## src/rtl/sync_queue_if.sv

```systemverilog
// Handshake and status bundle between sync_queue and its producer / read-control stage.
// master drives the requests, slave is the queue itself.
interface sync_queue_if #(
    parameter int DATA_WIDTH = 8,
    parameter int ADDR_WIDTH = 4
);
    logic                  wr_en;
    logic [DATA_WIDTH-1:0] din;
    logic                  rd_en;
    logic [DATA_WIDTH-1:0] dout;
    logic                  dout_valid;
    logic                  full;
    logic                  empty;
    logic                  almost_full;
    logic                  almost_empty;
    logic [ADDR_WIDTH:0]   count;
    logic                  overflow;
    logic                  underflow;

    modport master (
        output wr_en, din, rd_en,
        input  dout, dout_valid, full, empty, almost_full, almost_empty,
               count, overflow, underflow
    );

    modport slave (
        input  wr_en, din, rd_en,
        output dout, dout_valid, full, empty, almost_full, almost_empty,
               count, overflow, underflow
    );
endinterface

```

## src/rtl/sync_queue.sv

```systemverilog
// Synchronous FIFO with registered read data, occupancy flags decoded from the
// registered count, and one-cycle overflow/underflow pulses for rejected requests.
module sync_queue #(
    parameter int DATA_WIDTH = 8,
    parameter int DEPTH      = 16,
    parameter int ADDR_WIDTH = 4,
    parameter int AF_LEVEL   = DEPTH - 2,
    parameter int AE_LEVEL   = 2
) (
    input  logic         clk,
    input  logic         rst_n,
    sync_queue_if.slave  bus
);
    localparam logic [ADDR_WIDTH:0] PTR_ONE   = (ADDR_WIDTH+1)'(1);
    localparam logic [ADDR_WIDTH:0] FULL_CNT  = (ADDR_WIDTH+1)'(DEPTH);
    localparam logic [ADDR_WIDTH:0] AF_CNT    = (ADDR_WIDTH+1)'(AF_LEVEL);
    localparam logic [ADDR_WIDTH:0] AE_CNT    = (ADDR_WIDTH+1)'(AE_LEVEL);

    logic [DATA_WIDTH-1:0] mem_q [DEPTH];

    logic [ADDR_WIDTH:0]   wp_q, wp_d;
    logic [ADDR_WIDTH:0]   rp_q, rp_d;
    logic [ADDR_WIDTH:0]   count_q, count_d;
    logic [DATA_WIDTH-1:0] dout_q, dout_d;
    logic                  dout_valid_q, dout_valid_d;
    logic                  overflow_q, overflow_d;
    logic                  underflow_q, underflow_d;

    logic fullFlag;
    logic emptyFlag;
    logic wrAccept;
    logic rdAccept;

    assign fullFlag  = (count_q == FULL_CNT);
    assign emptyFlag = (count_q == '0);

    // A write into a full queue is still legal when a read frees a slot on the same edge.
    assign rdAccept = bus.rd_en & ~emptyFlag;
    assign wrAccept = bus.wr_en & (~fullFlag | rdAccept);

    always_comb begin
        wp_d         = wp_q;
        rp_d         = rp_q;
        count_d      = count_q;
        dout_d       = dout_q;
        dout_valid_d = 1'b0;
        overflow_d   = bus.wr_en & ~wrAccept;
        underflow_d  = bus.rd_en & ~rdAccept;

        if (wrAccept) begin
            wp_d = wp_q + PTR_ONE;
        end
        if (rdAccept) begin
            rp_d         = rp_q + PTR_ONE;
            dout_d       = mem_q[rp_q[ADDR_WIDTH-1:0]];
            dout_valid_d = 1'b1;
        end

        case ({wrAccept, rdAccept})
            2'b10:   count_d = count_q + PTR_ONE;
            2'b01:   count_d = count_q - PTR_ONE;
            default: count_d = count_q;
        endcase
    end

    always_ff @(posedge clk or negedge rst_n) begin
        if (!rst_n) begin
            wp_q         <= '0;
            rp_q         <= '0;
            count_q      <= '0;
            dout_q       <= '0;
            dout_valid_q <= 1'b0;
            overflow_q   <= 1'b0;
            underflow_q  <= 1'b0;
        end else begin
            wp_q         <= wp_d;
            rp_q         <= rp_d;
            count_q      <= count_d;
            dout_q       <= dout_d;
            dout_valid_q <= dout_valid_d;
            overflow_q   <= overflow_d;
            underflow_q  <= underflow_d;
        end
    end

    // Storage is deliberately left out of reset; stale entries are never readable.
    always_ff @(posedge clk) begin
        if (wrAccept) begin
            mem_q[wp_q[ADDR_WIDTH-1:0]] <= bus.din;
        end
    end

    assign bus.dout         = dout_q;
    assign bus.dout_valid   = dout_valid_q;
    assign bus.full         = fullFlag;
    assign bus.empty        = emptyFlag;
    assign bus.almost_full  = (count_q >= AF_CNT);
    assign bus.almost_empty = (count_q <= AE_CNT);
    assign bus.count        = count_q;
    assign bus.overflow     = overflow_q;
    assign bus.underflow    = underflow_q;
endmodule

```

## src/flat_wrapper.sv

```systemverilog
// flat-port wrapper written by rule: the top's interface ports become plain ports
module sync_queue_flat 
#(
    parameter int DATA_WIDTH = 8,
    parameter int DEPTH      = 16,
    parameter int ADDR_WIDTH = 4,
    parameter int AF_LEVEL   = DEPTH - 2,
    parameter int AE_LEVEL   = 2
)
  (clk, rst_n, bus_wr_en, bus_din, bus_rd_en, bus_dout, bus_dout_valid, bus_full, bus_empty, bus_almost_full, bus_almost_empty, bus_count, bus_overflow, bus_underflow);
  sync_queue_if #(.DATA_WIDTH(DATA_WIDTH), .ADDR_WIDTH(ADDR_WIDTH)) bus_i ();
  input  logic clk;
  input  logic rst_n;
  input wire logic [$bits(bus_i.wr_en)-1:0] bus_wr_en;
  input wire logic [$bits(bus_i.din)-1:0] bus_din;
  input wire logic [$bits(bus_i.rd_en)-1:0] bus_rd_en;
  output wire logic [$bits(bus_i.dout)-1:0] bus_dout;
  output wire logic [$bits(bus_i.dout_valid)-1:0] bus_dout_valid;
  output wire logic [$bits(bus_i.full)-1:0] bus_full;
  output wire logic [$bits(bus_i.empty)-1:0] bus_empty;
  output wire logic [$bits(bus_i.almost_full)-1:0] bus_almost_full;
  output wire logic [$bits(bus_i.almost_empty)-1:0] bus_almost_empty;
  output wire logic [$bits(bus_i.count)-1:0] bus_count;
  output wire logic [$bits(bus_i.overflow)-1:0] bus_overflow;
  output wire logic [$bits(bus_i.underflow)-1:0] bus_underflow;
  assign bus_i.wr_en = bus_wr_en;
  assign bus_i.din = bus_din;
  assign bus_i.rd_en = bus_rd_en;
  assign bus_dout = bus_i.dout;
  assign bus_dout_valid = bus_i.dout_valid;
  assign bus_full = bus_i.full;
  assign bus_empty = bus_i.empty;
  assign bus_almost_full = bus_i.almost_full;
  assign bus_almost_empty = bus_i.almost_empty;
  assign bus_count = bus_i.count;
  assign bus_overflow = bus_i.overflow;
  assign bus_underflow = bus_i.underflow;
  sync_queue #(.DATA_WIDTH(DATA_WIDTH), .DEPTH(DEPTH), .ADDR_WIDTH(ADDR_WIDTH), .AF_LEVEL(AF_LEVEL), .AE_LEVEL(AE_LEVEL)) u_core (.clk(clk), .rst_n(rst_n), .bus(bus_i));
endmodule
```

## config.mk

```make
export PLATFORM = asap7
export DESIGN_NAME = sync_queue_flat
export DESIGN_NICKNAME = d
export VERILOG_FILES = /design/src/rtl/sync_queue_if.sv /design/src/rtl/sync_queue.sv /design/src/flat_wrapper.sv
export SDC_FILE = /design/constraint.sdc
export NUM_CORES = 1
export LEC_CHECK = 0
export ABC_AREA = 1
export BUFFER_PORTS_ARGS = -buffer_cell BUFx2_ASAP7_75t_R
export CORE_MARGIN = 1.5
export CORE_UTILIZATION = 39
export CORNER = WC
export DETAILED_ROUTE_END_ITERATION = 10
export PLACE_DENSITY_LB_ADDON = 0.12
export SYNTH_ARGS = -nofsm -noshare
export SYNTH_HDL_FRONTEND = slang
export SYNTH_SLANG_ARGS = --single-unit
```

## constraint.sdc

```tcl
# times in ps, capacitances in fF
create_clock -name clk -period 540 [get_ports clk]
set_clock_uncertainty 15 [all_clocks]
set_input_delay 0 -clock clk [delete_from_list [all_inputs] [get_ports clk]]
set_output_delay 0 -clock clk [all_outputs]
set_load 5 [all_outputs]
```

==> results.env <==
DESIGN.DIE.AREA_UM2=402
REPORT.FINAL.SETUP_VIOL=0
POSTSYNTHREGISTERBITS=152
FIRST_PASS_ITERS=3
CELLPOWERDENSITY_mW_PER_MM2=12400
SLEW_VIOLATIONS=0
RUN_STATUS='completed'
TIMING.CRITICAL_PATH.TO='u_core.bus.count[3]'
FILL_CELLS=1395
CP_MAX_FO=3
CHIPWIDTH_UM=20.1
CRITPATHCAPTURETYPE='flip-flop'
SETUP-TNS-FINAL_PS=0
R2R-END='u_core.bus.count[3]'
TOP_LEVEL_PORTS=32
M2_LENGTH_UM=983
CTS.PATH.MAX_BUFFERS=2
DRIVE_GT1_FRAC=0.263
WL_M4_UM=118
ROOT_BUFFER='BUFx4'
SYN2LAYOUT_AREA_GROWTH_PCT=9.70
SYNTH.CELL_AREA_UM2=113
FINAL.MIN_CLOCK_PERIOD_PS=520
TIMING_HOLD_VIOLATIONS_FINAL=0
TRITONCTS.NUM_BUFFERS=17
LAYOUT_WORST_PATH_CYCLE_SHARE=0.962
VIASPERCELL=6.94
CRITICAL_PATH_RT_PS=622
ANTENNA_LEFT=0
RELATIVE_SLEW_SLACK=0.363
GLOBALROUTETOTALUTIL=0.0709
CLKSINKCOUNT=152
ANTENNA_CELLS=0
WORST-SETUP-PATH-TYPE='reg2reg'
MIN-DELAY-PATH-CLASS='in2async'
TIMING.CRITICAL_PATH.FROM_TYPE='flip-flop'
SYNTH.LIB_CELLS_USED.DISTINCT=27
ROUTE.VIAS.TOTAL=6977
FIN_WS_PS=20.5
CLK_PIN_SLEW_WORST_PATHS_PS=25
DETAIL_ROUTE.DRC_VIOLATIONS=0
CORE_AREA_UM2=285
WORST-SLEW-PIN-TRANSITION_PS=204
SYN-INSTANCE-COUNT=793
FF2FF_PATH_DEPTH=12
INITIALDRTVIOLATIONCOUNT=104
INITIAL_UTILIZATION=0.398
RSZ_0062_RAISED_AFTER_GLOBAL_ROUTING='false'
DETAILROUTE.WIRELENGTH.M3_UM=1130
IO_BUFFER_COUNT=31
YS_SEQ_AREA_FRAC=0.409
PIN_COUNT_OF_THE_BIGGEST_NET_ENTERING_GLOBAL_ROUTING=39
GRT_FIRST_PASS_WIRELENGTH_UM=3580
FP.DIEH_UM=20.1
FLOORPLAN.ROWS=62
R2R_START='u_core.bus.count[4]'
CRIT_PATH_START='u_core.bus.count[4]'
YS.WARNINGS.COUNT=1
FIRST_GLOBAL_VIAS=6454
LAYOUTNONFILLERINSTCOUNT=1005
FINALWIRELENGTH_UM=2280
CTS_TREE='done'
POST_DRT_WL_PER_CELL_UM=2.27
SYNTH.AVG_CELL_AREA_UM2=0.143
NET_COUNT_OF_THE_FINISHED_LAYOUT=883
CTS_POST_SETUP_BUFFERS_INSERTED=0
RRSETUPSLACK_PS=20
UTILIZATION=0.437
CRIT_ARRIVAL_PS=602
MAX_CAP_VIOL_COUNT=0
DPL.HPWL_UM=1600
GP_CONGESTION=0.565
DP_WORST_SETUP_SLACK_PS=8.63
MAX-VDD-IR-DROP_uV=3580
MAX_FREQ_MHz=1920
PLACED_CELLS=937
LEAKAGE_POWER_OF_THE_DESIGN_nW=1310
GRT_OVERFLOW=0
CLKLATENCYLATEPIN_PS=126
HTREE_NUM_LEVELS=4
worst min path at each step:
stage | cells after the start | slack, ps | from | end
floorplan | 0 | -43 | rst_n | u_core.bus.count[0]
global route | 4 | 0.7 | bus_din[7] | u_core.mem_q[7][7]
detailed placement | 2 | 25 | bus_wr_en | u_core.bus.overflow
global placement | 2 | 23 | bus_wr_en | u_core.bus.overflow
finish | 6 | 3 | rst_n | u_core.bus.dout[4]
CTS | 4 | 0.1 | bus_din[1] | u_core.mem_q[7][1]
report_power, final:
group,total (mW),internal (mW),switching [mW]
Clock,0.298,0.193,0.104
Sequential,0.622,0.511,0.111
Combinational,0.627,0.276,0.351
Total,1.55,0.980,0.566
what timing repair did:
action / in CTS / in global routing
setup endpoints to repair: 0 / 1
resized for setup: 0 / 1
hold endpoints to repair: 168 / 2
hold buffers: 35 / 2
per-stage QoR:
step           instance area (um^2)  hold WS (ps)  power, mW
6_report                        124          2.77       1.55
5_1_grt                         124         0.722       1.61
4_1_cts                         124         0.118       1.56
3_5_place_dp                    115          25.2       1.26
3_3_place_gp                    115          23.1       1.25
2_1_floorplan                   114         -43.2       1.17
state kept, by name, indices dropped and copies added (netlist names):
name	flops
u_core.bus.dout	8
u_core.bus.dout_valid	1
u_core.wp_q	4
u_core.bus.count	5
u_core.bus.overflow	1
u_core.bus.underflow	1
u_core.rp_q	4
u_core.mem_q	128
cells in the final DEF (no fill, tap or decap), drive strengths merged, types with 3 or more instances in the layout:
master	instances
NOR2	69
AND3	3
NAND3	9
BUF	119
OAI21	132
AOI221	8
AO21	57
OR3	8
DFFASRHQN	24
AND2	11
AOI21	43
TIEHI	24
XOR2	9
DFFHQN	128
OA21	45
INV	52
NAND2	136
layer usage:
layer,up-vias,GRT usage,share of wire
M1,2728,-,-
M2,3989,0.167,0.43
M3,223,0.144,0.50
M4,37,0.0183,0.052
M5,0,0.0144,0.018
M6,0,0,0
M7,-,0,0
cell type report:
cell class,instances,area [um^2],share of cell area
Sequential cell,152,46.4,0.373
Clock inverter,4,0.365,0.00293
Inverter,48,2.19,0.0176
Tap cell,124,3.62,0.0291
Multi-Input combinational cell,534,57.6,0.463
Tie cell,24,1.05,0.00844
Clock buffer,27,6.18,0.0497
Timing Repair Buffer,92,6.98,0.0562
cells in the mapped netlist (all sizes together):
library cell,n,area share
NAND3,9,0.013
INV,48,0.019
AOI21,43,0.044
AO21,57,0.044
AND3,3,0.0023
DFFASRHQN,24,0.080
TIEHI,1,0.00039
NOR2,69,0.061
NAND2,136,0.12
OAI21,132,0.14
OR3,8,0.0062
DFFHQN,128,0.33
BUF,58,0.064
OA21,45,0.041
XOR2,9,0.013
FA,2,0.0036
NOR3,2,0.0040
AND2,11,0.0090
AOI221,8,0.014
kinds of logic after synthesis:
family | count (synthesis) | share of synthesized area
xor gates and xnor gates | 9 | 0.0127
AOI/OAI and AO/OA | 285 | 0.279
DFF | 152 | 0.409
buffers and inverters | 106 | 0.0829
adders and majority gates | 2 | 0.00360
other | 1 | 0.000386
and+or+nand+nor | 238 | 0.212
worst max-delay path: stages, from the launching register on:
cell,delay [ps]
DFFASRHQNx1,99
NAND3x1,43
OAI21x1,25
INVx2,24
NAND2x2,22
INVx3,21
FAx1,26
INVx1,42
FAx1,38
XOR2x2,60
AND3x1,40
NOR2x1,21
OAI21x1,13
(Power assumes the default switching activity.)
